The PDK used here is IHP SG13G2 with a modified .lib file: the timing, capacitance and power values were changed, while the .lef, .gds and wire RC files are unchanged. All results below are for the modified .lib, and differ from what the original PDK gives.

### src/rtl/boundary_scan_register.sv
// Parametrised N-cell JTAG boundary-scan register with separate capture/shift/update stages.
// Optional BSR_TDO_NEGEDGE_EN: TDO is re-timed onto the falling edge of TCK.
module boundary_scan_register #(
    parameter int                 WIDTH       = 8,
    parameter logic [WIDTH-1:0]   OUTPUT_MASK = 8'hF0,
    parameter logic [WIDTH-1:0]   UPDATE_INIT = 8'h00
) (
    input  logic                           TCK,
    input  logic                           Reset,
    input  logic                           TestMode,
    input  logic                           CaptureDR,
    input  logic                           ShiftDR,
    input  logic                           UpdateDR,
    input  logic                           TDI,
    output logic                           TDO,
    input  logic [WIDTH-1:0]               PinIn,
    input  logic [WIDTH-1:0]               CoreIn,
    output logic [WIDTH-1:0]               CoreOut,
    output logic [WIDTH-1:0]               PinOut,
    output logic [$clog2(WIDTH+1)-1:0]     ShiftCount
);

    localparam int            CW      = $clog2(WIDTH + 1);
    localparam logic [CW-1:0] CNT_MAX = CW'(WIDTH);

    logic [WIDTH-1:0] sr_q;
    logic [WIDTH-1:0] sr_d;
    logic [WIDTH-1:0] ur_q;
    logic [WIDTH-1:0] ur_d;
    logic [CW-1:0]    cnt_q;
    logic [CW-1:0]    cnt_d;

    // Each cell samples the side it observes: core side for output cells, pad side for input cells.
    function automatic logic [WIDTH-1:0] capture_sel(
        input logic [WIDTH-1:0] pin_v,
        input logic [WIDTH-1:0] core_v
    );
        return (OUTPUT_MASK & core_v) | (~OUTPUT_MASK & pin_v);
    endfunction

    // Next-state for the shift register, update register and shift counter (capture > shift > update).
    always_comb begin
        sr_d  = sr_q;
        ur_d  = ur_q;
        cnt_d = cnt_q;
        if (CaptureDR) begin
            sr_d  = capture_sel(PinIn, CoreIn);
            cnt_d = '0;
        end else if (ShiftDR) begin
            sr_d = {TDI, sr_q[WIDTH-1:1]};
            if (cnt_q != CNT_MAX) begin
                cnt_d = cnt_q + {{(CW-1){1'b0}}, 1'b1};
            end else begin
                cnt_d = cnt_q;
            end
        end else if (UpdateDR) begin
            ur_d = sr_q;
        end else begin
            sr_d = sr_q;
        end
    end

    // Scan state registers with synchronous reset that overrides every control.
    always_ff @(posedge TCK) begin
        if (Reset) begin
            sr_q  <= '0;
            ur_q  <= UPDATE_INIT;
            cnt_q <= '0;
        end else begin
            sr_q  <= sr_d;
            ur_q  <= ur_d;
            cnt_q <= cnt_d;
        end
    end

    // Boundary outputs: UR drives in test mode, otherwise functional pass-through; unused direction tied low.
    always_comb begin
        if (TestMode) begin
            CoreOut = ~OUTPUT_MASK & ur_q;
            PinOut  =  OUTPUT_MASK & ur_q;
        end else begin
            CoreOut = ~OUTPUT_MASK & PinIn;
            PinOut  =  OUTPUT_MASK & CoreIn;
        end
    end

    assign ShiftCount = cnt_q;

`ifdef BSR_TDO_NEGEDGE_EN
    logic tdo_q;

    // Falling-edge re-time of the scan output so TDO settles half a cycle after SR.
    always_ff @(negedge TCK) begin
        if (Reset) begin
            tdo_q <= 1'b0;
        end else begin
            tdo_q <= sr_q[0];
        end
    end

    assign TDO = tdo_q;
`else
    assign TDO = sr_q[0];
`endif

endmodule
### config.mk
export PLATFORM = ihp-sg13g2
export DESIGN_NAME = boundary_scan_register
export DESIGN_NICKNAME = d
export VERILOG_FILES = /design/src/rtl/boundary_scan_register.sv
export SDC_FILE = /design/constraint.sdc
export NUM_CORES = 1
export LEC_CHECK = 0
export ABC_CLOCK_PERIOD_IN_PS = 1000
export BUFFER_PORTS_ARGS = -buffer_cell sg13g2_buf_4
export CAP_MARGIN = 40
export CORE_MARGIN = 22
export CORE_UTILIZATION = 45
export CTS_CLUSTER_SIZE = 5
export DETAILED_ROUTE_END_ITERATION = 8
export GPL_TIMING_DRIVEN = 0
export HOLD_SLACK_MARGIN = 0.1
export LIB_FILES = /design/modified/sg13g2_stdcell_typ_1p20V_25C.lib
export PLACE_DENSITY = 0.82
export SYNTH_ARGS = -nofsm -noshare
export SYNTH_HDL_FRONTEND = slang
export SYNTH_SLANG_ARGS = --single-unit
### constraint.sdc
create_clock -name TCK -period 1 [get_ports TCK]
set_input_delay 0.25 -clock TCK [delete_from_list [all_inputs] [get_ports TCK]]
set_output_delay 0.25 -clock TCK [all_outputs]
set_load 0.03 [all_outputs]
### ihp-sg13g2_excerpts/config.mk
# Excerpt of ihp-sg13g2/config.mk
# A value set with ?= is a default, which the design's own settings replace.
export DONT_USE_CELLS += \
sg13g2_lgcp_1 \
sg13g2_sighold \
sg13g2_slgcp_1 \
sg13g2_dfrbp_2
export MIN_ROUTING_LAYER    ?= Metal2
export MAX_ROUTING_LAYER    ?= Metal5
### ihp-sg13g2_excerpts/tech.lef
# Excerpt of ihp-sg13g2/lef/sg13g2_tech.lef
LAYER Metal2
  TYPE ROUTING ;
  DIRECTION VERTICAL ;
  PITCH 0.48 ;
  WIDTH 0.20 ;
END Metal2
LAYER Metal3
  TYPE ROUTING ;
  DIRECTION HORIZONTAL ;
  PITCH 0.42 ;
  WIDTH 0.20 ;
END Metal3
LAYER Metal4
  TYPE ROUTING ;
  DIRECTION VERTICAL ;
  PITCH 0.48 ;
  WIDTH 0.20 ;
END Metal4
LAYER Metal5
  TYPE ROUTING ;
  DIRECTION HORIZONTAL ;
  PITCH 0.42 ;
  WIDTH 0.20 ;
END Metal5
# Excerpt of ihp-sg13g2/lef/sg13g2_stdcell.lef
SITE CoreSite
  CLASS CORE ;
  SIZE 0.48 BY 3.78 ;
END CoreSite
### ihp-sg13g2_excerpts/setRC.tcl
# Excerpt of ihp-sg13g2/setRC.tcl
# kohm/um and pF/um, for estimates until the routed wires are extracted.
set_layer_rc -layer Metal2 -resistance 2.53519E-03 -capacitance 1.69121E-04
set_layer_rc -layer Metal3 -resistance 1.54329E-03 -capacitance 1.82832E-04
set_layer_rc -layer Metal4 -resistance 6.31424E-04 -capacitance 1.66454E-04
set_layer_rc -layer Metal5 -resistance 6.84051E-04 -capacitance 8.57431E-05
set_wire_rc -signal -resistance 2.07259E-03 -capacitance 1.73072E-04
set_wire_rc -clock -resistance 2.48603E-03 -capacitance 1.44812E-04
### ihp-sg13g2_excerpts/modified/cells.lib
/* Modified .lib (not the original IHP SG13G2 values) */
/* Excerpt of the modified library that the flow read. Cells: for some kinds of gate, the type with
   the most instances after synthesis. Some cells of the worst setup path after layout are included.
   Delay tables are given for some arcs of that path, cut to the rows and columns near its slews and
   loads. Of an arc's conditions, only those that set its delay on the path are kept. Further tables
   are examples, with their first few index points only. Everything else is left out. */
/* /design/modified/sg13g2_stdcell_typ_1p20V_25C.lib (modified) */
library (sg13g2_stdcell_typ_1p20V_25C) {
  delay_model : table_lookup;
  capacitive_load_unit (1,pf);
  leakage_power_unit : "1pW";
  time_unit : "1ns";
  voltage_unit : "1V";
  nom_voltage : 1.2;
  power_lut_template (POWER_7x7ds1) {
    variable_1 : input_transition_time;
    variable_2 : total_output_net_capacitance;
  }
  lu_table_template (TIMING_DELAY_7x7ds1) {
    variable_1 : input_net_transition;
    variable_2 : total_output_net_capacitance;
  }
  power_lut_template (passive_POWER_7x1ds1) {
    variable_1 : input_transition_time;
  }
  cell (sg13g2_a221oi_1) {
    area : 14.5152;
    cell_leakage_power : 126.285;
    pin (Y) {
      direction : "output";
      function : "!((A1*A2)+(B1*B2)+C1)";
      timing () {
        related_pin : "A1";
        timing_sense : negative_unate;
        timing_type : combinational;
        cell_rise (TIMING_DELAY_7x7ds1) {
          index_1 ("0.0186, 0.0966");
          index_2 ("0.001, 0.0234");
          values ( \
            "0.0587345, 0.169043", \
            "0.0743254, 0.18579" \
          );
        }
      }
    }
    pin (A1) {
      direction : "input";
      capacitance : 0.00296655;
    }
    pin (A2) {
      direction : "input";
      capacitance : 0.00300247;
    }
    pin (B1) {
      direction : "input";
      capacitance : 0.00292453;
    }
    pin (B2) {
      direction : "input";
      capacitance : 0.00302059;
    }
    pin (C1) {
      direction : "input";
      capacitance : 0.0028559;
    }
  }
  cell (sg13g2_and2_1) {
    area : 9.072;
    cell_leakage_power : 89.4465;
    pin (X) {
      direction : "output";
      function : "(A*B)";
      timing () {
        related_pin : "A";
        timing_sense : positive_unate;
        timing_type : combinational;
        cell_rise (TIMING_DELAY_7x7ds1) {
          index_1 ("0.0186, 0.0966, 0.174");
          index_2 ("0.001, 0.0234, 0.039");
          values ( \
            "0.0490601, 0.0999607, 0.132301", \
            "0.0728805, 0.124501, 0.156785", \
            "0.0885121, 0.140744, 0.173196" \
          );
        }
      }
    }
    pin (A) {
      direction : "input";
      capacitance : 0.00213575;
    }
    pin (B) {
      direction : "input";
      capacitance : 0.00213034;
    }
  }
  cell (sg13g2_buf_1) {
    area : 7.2576;
    cell_leakage_power : 115.833;
    pin (X) {
      direction : "output";
      function : "A";
    }
    pin (A) {
      direction : "input";
      capacitance : 0.00233129;
    }
  }
  cell (sg13g2_buf_2) {
    area : 9.072;
    pin (X) {
      direction : "output";
      function : "A";
      timing () {
        related_pin : "A";
        timing_sense : positive_unate;
        timing_type : combinational;
        cell_rise (TIMING_DELAY_7x7ds1) {
          index_1 ("0.0186, 0.0966, 0.174");
          index_2 ("0.0468, 0.078, 0.1296");
          values ( \
            "0.0769832, 0.10368, 0.14757", \
            "0.100481, 0.127148, 0.171008", \
            "0.116162, 0.14287, 0.186784" \
          );
        }
      }
    }
    pin (A) {
      direction : "input";
      capacitance : 0.00269784;
    }
  }
  cell (sg13g2_buf_4) {
    area : 14.5152;
    pin (X) {
      direction : "output";
      function : "A";
      timing () {
        related_pin : "A";
        timing_sense : positive_unate;
        timing_type : combinational;
        cell_fall (TIMING_DELAY_7x7ds1) {
          index_1 ("0.0186, 0.0966, 0.174");
          index_2 ("0.001, 0.0936");
          values ( \
            "0.0380912, 0.0772541", \
            "0.0609055, 0.100684", \
            "0.0759602, 0.117011" \
          );
        }
      }
    }
    pin (A) {
      direction : "input";
      capacitance : 0.00381321;
    }
  }
  cell (sg13g2_dfrbpq_1) {
    area : 48.9888;
    cell_leakage_power : 490.095;
    pin (Q) {
      direction : "output";
      function : "IQ";
      timing () {
        related_pin : "CLK";
        timing_sense : non_unate;
        timing_type : rising_edge;
        cell_rise (TIMING_DELAY_7x7ds1) {
          index_1 ("0.0186, 0.0966");
          index_2 ("0.001, 0.0234");
          values ( \
            "0.110982, 0.157305", \
            "0.137657, 0.184388" \
          );
        }
      }
    }
    pin (CLK) {
      direction : "input";
      capacitance : 0.00243732;
      internal_power () {
        rise_power (passive_POWER_7x1ds1) {
          index_1 ("0.0186, 0.0966, 0.174");
          values ( \
            "0.0134771, 0.0130058, 0.013038" \
          );
        }
      }
    }
    pin (D) {
      direction : "input";
      capacitance : 0.00124927;
    }
    pin (RESET_B) {
      direction : "input";
      capacitance : 0.00447626;
    }
    ff (IQ,IQN) {
      clear : "RESET_B'";
      clocked_on : "CLK";
      next_state : "D";
    }
  }
  cell (sg13g2_inv_1) {
    area : 5.4432;
    cell_leakage_power : 68.6735;
    pin (Y) {
      direction : "output";
      function : "!(A)";
      timing () {
        related_pin : "A";
        timing_sense : negative_unate;
        timing_type : combinational;
        cell_rise (TIMING_DELAY_7x7ds1) {
          index_1 ("0.0186, 0.0966");
          index_2 ("0.001, 0.0234, 0.039");
          values ( \
            "0.0133671, 0.055183, 0.0832891", \
            "0.0258917, 0.0827964, 0.112022" \
          );
        }
      }
    }
    pin (A) {
      direction : "input";
      capacitance : 0.00237998;
    }
  }
  cell (sg13g2_mux2_1) {
    area : 18.144;
    cell_leakage_power : 187.218;
    pin (X) {
      direction : "output";
      function : "(!S*A0)+(S*A1)";
      timing () {
        related_pin : "S";
        timing_sense : negative_unate;
        timing_type : combinational;
        when : "(A0 * !A1)";
        cell_fall (TIMING_DELAY_7x7ds1) {
          index_1 ("0.0186, 0.0966");
          index_2 ("0.001, 0.0234, 0.039");
          values ( \
            "0.0734617, 0.108483, 0.12763", \
            "0.0911558, 0.126138, 0.14535" \
          );
        }
      }
      internal_power () {
        related_pin : "S";
        rise_power (POWER_7x7ds1) {
          index_1 ("0.0186, 0.0966, 0.174");
          index_2 ("0.001, 0.0234, 0.039");
          values ( \
            "0.00825986, 0.00860621, 0.00863123", \
            "0.00817674, 0.00850552, 0.00855867", \
            "0.00814835, 0.0084127, 0.00846876" \
          );
        }
      }
    }
    pin (A0) {
      direction : "input";
      capacitance : 0.0030308;
    }
    pin (A1) {
      direction : "input";
      capacitance : 0.00314422;
    }
    pin (S) {
      direction : "input";
      capacitance : 0.00550484;
    }
  }
  cell (sg13g2_nand2b_1) {
    area : 9.072;
    cell_leakage_power : 144.052;
    pin (Y) {
      direction : "output";
      function : "!(!A_N*B)";
      timing () {
        related_pin : "A_N";
        timing_sense : positive_unate;
        timing_type : combinational;
        cell_rise (TIMING_DELAY_7x7ds1) {
          index_1 ("0.0186, 0.0966");
          index_2 ("0.001, 0.0234, 0.039");
          values ( \
            "0.0333375, 0.0752403, 0.103094", \
            "0.0546823, 0.0969504, 0.124924" \
          );
        }
      }
    }
    pin (A_N) {
      direction : "input";
      capacitance : 0.00210765;
    }
    pin (B) {
      direction : "input";
      capacitance : 0.00284385;
    }
  }
  cell (sg13g2_nor2b_1) {
    area : 9.072;
    cell_leakage_power : 114.627;
    pin (Y) {
      direction : "output";
      function : "!(A+!B_N)";
      timing () {
        related_pin : "A";
        timing_sense : negative_unate;
        timing_type : combinational;
        cell_rise (TIMING_DELAY_7x7ds1) {
          index_1 ("0.0186, 0.0966, 0.174");
          index_2 ("0.001, 0.0234, 0.039");
          values ( \
            "0.017661, 0.084044, 0.129128", \
            "0.0291271, 0.10168, 0.146821", \
            "0.0353082, 0.118401, 0.164254" \
          );
        }
      }
      internal_power () {
        related_pin : "B_N";
        rise_power (POWER_7x7ds1) {
          index_1 ("0.0186, 0.0966");
          index_2 ("0.001, 0.0234");
          values ( \
            "0.00563193, 0.00584783", \
            "0.00550333, 0.00577968" \
          );
        }
      }
    }
    pin (A) {
      direction : "input";
      capacitance : 0.00230955;
    }
    pin (B_N) {
      direction : "input";
      capacitance : 0.00179008;
    }
  }
  cell (sg13g2_o21ai_1) {
    area : 9.072;
    cell_leakage_power : 81.0496;
    pin (Y) {
      direction : "output";
      function : "!((A1+A2)*B1)";
      timing () {
        related_pin : "A1";
        timing_sense : negative_unate;
        timing_type : combinational;
        cell_rise (TIMING_DELAY_7x7ds1) {
          index_1 ("0.0186, 0.0966, 0.174");
          index_2 ("0.001, 0.0234");
          values ( \
            "0.0461206, 0.154303", \
            "0.0657903, 0.176662", \
            "0.07858, 0.195798" \
          );
        }
      }
    }
    pin (A1) {
      direction : "input";
      capacitance : 0.00360756;
    }
    pin (A2) {
      direction : "input";
      capacitance : 0.00357444;
    }
    pin (B1) {
      direction : "input";
      capacitance : 0.0034343;
    }
  }
  cell (sg13g2_tiehi) {
    area : 7.2576;
    cell_leakage_power : 40.0656;
    pin (L_HI) {
      direction : "output";
      function : "1";
    }
  }
  cell (sg13g2_xnor2_1) {
    area : 14.5152;
    cell_leakage_power : 112.965;
    pin (Y) {
      direction : "output";
      function : "!(A^B)";
      timing () {
        related_pin : "A";
        timing_sense : non_unate;
        timing_type : combinational;
        cell_rise (TIMING_DELAY_7x7ds1) {
          index_1 ("0.0186, 0.0966, 0.174");
          index_2 ("0.001, 0.0234, 0.039");
          values ( \
            "0.0462367, 0.158453, 0.234895", \
            "0.0696471, 0.185796, 0.262547", \
            "0.0841901, 0.209412, 0.286827" \
          );
        }
      }
    }
    pin (A) {
      direction : "input";
      capacitance : 0.00449743;
    }
    pin (B) {
      direction : "input";
      capacitance : 0.00407065;
    }
  }
}
Results with the modified .lib:
## After elaboration in Yosys (flattened, before gate mapping)

Index checks and enable logic that the tools add are counted.

- Logic and storage cells: 16
- Bits in registers: 20
- Output and inout bits: 21

- Bitwise operators: 3
- Muxes and demuxes: 4
- Equality and inequality tests: 1
- Reductions and logical operators: 4
- $add $sub $neg: 1

Operator list:

| operator | number |
|---|---|
| $mux 8 | 3 |
| $or 8x4->8 | 1 |
| $add 4x1->4 const B | 1 |
| $mux 4 | 1 |
| $ne 4x4->1 const B | 1 |
| $reduce_and 3->1 | 1 |
| $not 1->1 | 2 |
| $reduce_and 2->1 | 1 |
| $reduce_bool 2->1 | 1 |
| $reduce_or 2->1 | 1 |

## Depth between registers and ports, before layout

- Depth after elaboration: 2
- Gate-level depth with buffers: 5

## Worst setup path before layout

No wires, ideal clock.

- Path kind: input -> output
- Start: input port TestMode
- End: output port CoreOut[0]
- Stages: 2
- Arrival time: 0.445 ns
- Data required time: 0.750 ns
- Path slack: 0.305 ns
- Cells stage by stage: buf_2 > mux2_1

- Cells in the longest elaborated chain, start to end: 1

RTL lines:

| what | RTL line | source |
|---|---|---|
| from (decl) | 10 | `input logic TestMode,` |
| $mux 4 | 78 | `if (TestMode) begin` |
| to (decl) | 18 | `output logic [WIDTH-1:0] CoreOut,` |

No other way between the ends.

## Final worst setup path

Same ends and word-level chain as after synthesis.

## The excerpt's cells in the synthesized netlist

Cells by type:

| cell | number | area of all instances (sq um) |
|---|---|---|
| mux2_1 | 24 | 435.5 |
| dfrbpq_1 | 20 | 979.8 |
| nor2b_1 | 17 | 154.2 |
| buf_1 | 10 | 72.6 |
| o21ai_1 | 9 | 81.6 |
| nand2b_1 | 8 | 72.6 |
| xnor2_1 | 3 | 43.5 |
| and2_1 | 3 | 27.2 |
| buf_2 | 2 | 18.1 |
| a221oi_1 | 1 | 14.5 |
| tiehi | 1 | 7.3 |
| inv_1 | 1 | 5.4 |
| types not in the excerpt (7) | 18 | 194.1 |
| all cells | 117 | 2106.5 |

## Worst setup path after layout, arc by arc

Extracted parasitics: loads include the wires, and delays are computed at the effective capacitance, not at the whole load.

- Path kind: input -> output
- Input arrival: 0.2500 ns

Arc by arc:

| cell | pins | transitions | input wire delay (ns) | slew at the input (ns) | load capacitance (pF) | arc delay (ns) |
|---|---|---|---|---|---|---|
| buf_2 | A -> X | rise -> rise | 0.0000 | 0.0001 | 0.0557 | 0.0786 |
| mux2_1 | S -> X | rise -> fall | 0.0009 | 0.0731 | 0.0067 | 0.0947 |
| buf_4 | A -> X | fall -> fall | 0.0001 | 0.0233 | 0.0332 | 0.0528 |

- Arrival time: 0.4776 ns
- Data required time: 0.7500 ns
- Path slack: 0.2724 ns

Results with the modified .lib:
==> run metrics <==
die width 112 um; clk sink count 20; clk_skew roughly 0.0055 ns; final period utilization 0.728; deepest clock path buffer count 2; vias in the first global route between 900 and 1000; WL Metal2 approximately 2000 um; Critical Path End Type primary output; initial antenna violation count 0; Metal4 WL post-DR about 60 um; P_int approximately 0.0016 W; Final HPWL DP roughly 3200 um; top cells by instance count after synthesis 24 x mux2_1, 20 x dfrbpq_1, 17 x nor2b_1; core footprint 4380 um^2; slowest CP cell mux2_1; clk slew on worst S/H paths about 0.03 ns; sequential area share after synthesis 0.465; cell with the most instances after synthesis mux2_1; Fin Setup TNS 0 ns; NetSw 0.000284 W; Nets just over 200; share of layout cells above drive strength 1 0.202; DRC errors left 0; first-pass GRT wire length 6080 um; Antenna Cells 0; hold_buf cts 0; gp weighted congestion about 0.5; switch share 0.148; Final ANT Viol Nets 0; HP Class reg -> reg; Synth-to-Final Area Change 30.1%; Synth area leaders dfrbpq_1 47%, mux2_1 21%, nor2b_1 7.3%; max-fanout violation count 0; dpl cell area roughly 2700 um^2; Avg WL per Cell between 20 and 25 um; CTS H-tree lvls 2; buffer and inverter count on the worst path 2; PostCTS Resize Cnt 0; RSZ-0062 raised after global routing no; Tmin final about 0.73 ns; largest net degree at the start of global routing 9; Gate Count Post-Synth approximately 120; Finished Cell Area between 2000 and 3000 um^2; number of buffers created by CTS 5; Syn. warnings 1; Clk pwr share 0.141; Well Taps 0; dominant synthesized flop cell dfrbpq_1; Synth Register Bits 20; final setup violation count 0; Via density 4.83; critical path class in -> out; die area 12600 um^2; status completed; CP top delay family buffers and inverters; I/O pins 44; fill count about 230; crit-path max FO 8; Worst Tran Pin Value ~0.13 ns; hold_ws 0.224 ns; Comb pwr share 0.137; MaxCap Viol Count 0; Leak a little over 90 nW; number of setup buffers added after CTS 0; Peak Freq 1.37 GHz; CTS root buf buf_2; Final Hold Viols 0; pwr/cell area 698 nW/um^2; post-synth top area cell dfrbpq_1; Worst Path Required approximately 0.75 ns; Skew-Pair Late Insertion Delay 0.11 ns; initial drt markers 13; max-slew violations 0; Synth Area per Inst around 18 um^2; utilization after layout 0.626; drt pass-1 iters 4; Die Height between 100 and 150 um; global route total overflow 0; TritonCTS clock tree built; Metal3 WL roughly 1700 um; Yosys cell types 19; GRT Total Usage 0.0456; slowest stage delay, CP approximately 0.09 ns; Initial Utilization 0.481; Reg power frac 0.722; row cnt 17; drt total wl around 3800 um; top-area cell type share of the netlist area 0.465; mapped cell area roughly 2100 um^2; via count 860; maximum vdd ir drop approximately 4.2 mV; max_slew headroom 0.948; CP arrival around 0.48 ns; cell breakdown of the critical path buf_2 -> mux2_1 -> buf_4; Port Buffers 25; Startpoint Class input port
[area by class of cell]
| cell class | count | area [um^2] | share of cell area |
|---|---|---|---|
| Buffer | 15 | 161 | 0.0589 |
| Clock buffer | 5 | 45.4 | 0.0166 |
| Inverter | 1 | 5.44 | 0.00199 |
| Multi-Input combinational cell | 79 | 945 | 0.345 |
| Sequential cell | 20 | 980 | 0.358 |
| Tie cell | 28 | 203 | 0.0742 |
| Timing Repair Buffer | 30 | 399 | 0.146 |
[power by group through the flow]
stage               Sequential, W  Clock, W  Combinational (W)
floorplan                 0.00139         0           0.000165
global placement          0.00139         0           0.000251
detailed placement        0.00139         0           0.000260
CTS                       0.00138  0.000283           0.000261
global route              0.00138  0.000317           0.000283
finish                    0.00138  0.000270           0.000262
[placed cells by master (no fill, tap or decap)]
cell       n
mux2_1    24
nand2b_1   8
nand2_1    1
xnor2_1    3
tiehi     20
a221oi_1   1
dfrbpq_1  20
nand3_1    1
buf_1     15
tielo      8
nor3_2     1
buf_2      7
nor2_1    10
nor2b_1   17
and2_1     3
nand4_1    1
o21ai_1    9
inv_1      1
buf_8      3
buf_4     25
[final timing paths]
| path | from | endpoint | slack [ns] | cells past startpoint |
|---|---|---|---|---|
| setup / recovery | TestMode | CoreOut[0] | 0.27 | 3 |
| hold / removal | ShiftCount[2] | ShiftCount[0] | 0.22 | 2 |
| setup reg to reg | ShiftCount[0] | ShiftCount[3] | 0.53 | 3 |
| hold reg to reg | ShiftCount[2] | ShiftCount[0] | 0.22 | 2 |
[worst reg2reg max path, stage delays in order (launching register included)]
cell and delay (ns):
dfrbpq_1 0.17, nand4_1 0.08, xnor2_1 0.09, and2_1 0.05
[kinds of logic (layout without fill, tap and decap cells)]
kind of cell	count (synthesis)	after routing	synth area share
simple gates	42	42	0.176
mux	24	24	0.207
flops	20	20	0.465
buf+inv	16	51	0.0792
compound gates	10	10	0.0457
xor+xnor	3	3	0.0207
other cells	2	28	0.00689
[per-layer routing]
layer   up-vias  part of all wire  GRT usage
Metal1      487                 -          -
Metal2      364              0.52      0.113
Metal3        9              0.46     0.0744
Metal4        0             0.016          0
Metal5        -                 0          0
[metrics by stage]
step	worst slack, ns	std cells	power [W]
final	0.272	178	0.00191
after global routing	0.256	178	0.00198
after CTS	0.265	178	0.00192
after detailed placement	0.266	173	0.00165
after global placement	0.276	168	0.00164
after floorplan	0.305	143	0.00156
[flip-flops by register name (all words and copies together), names as in the netlist]
signal and cells:
ShiftCount 4, sr_q 8, ur_q 8
Power figures use the tool's default switching activity.
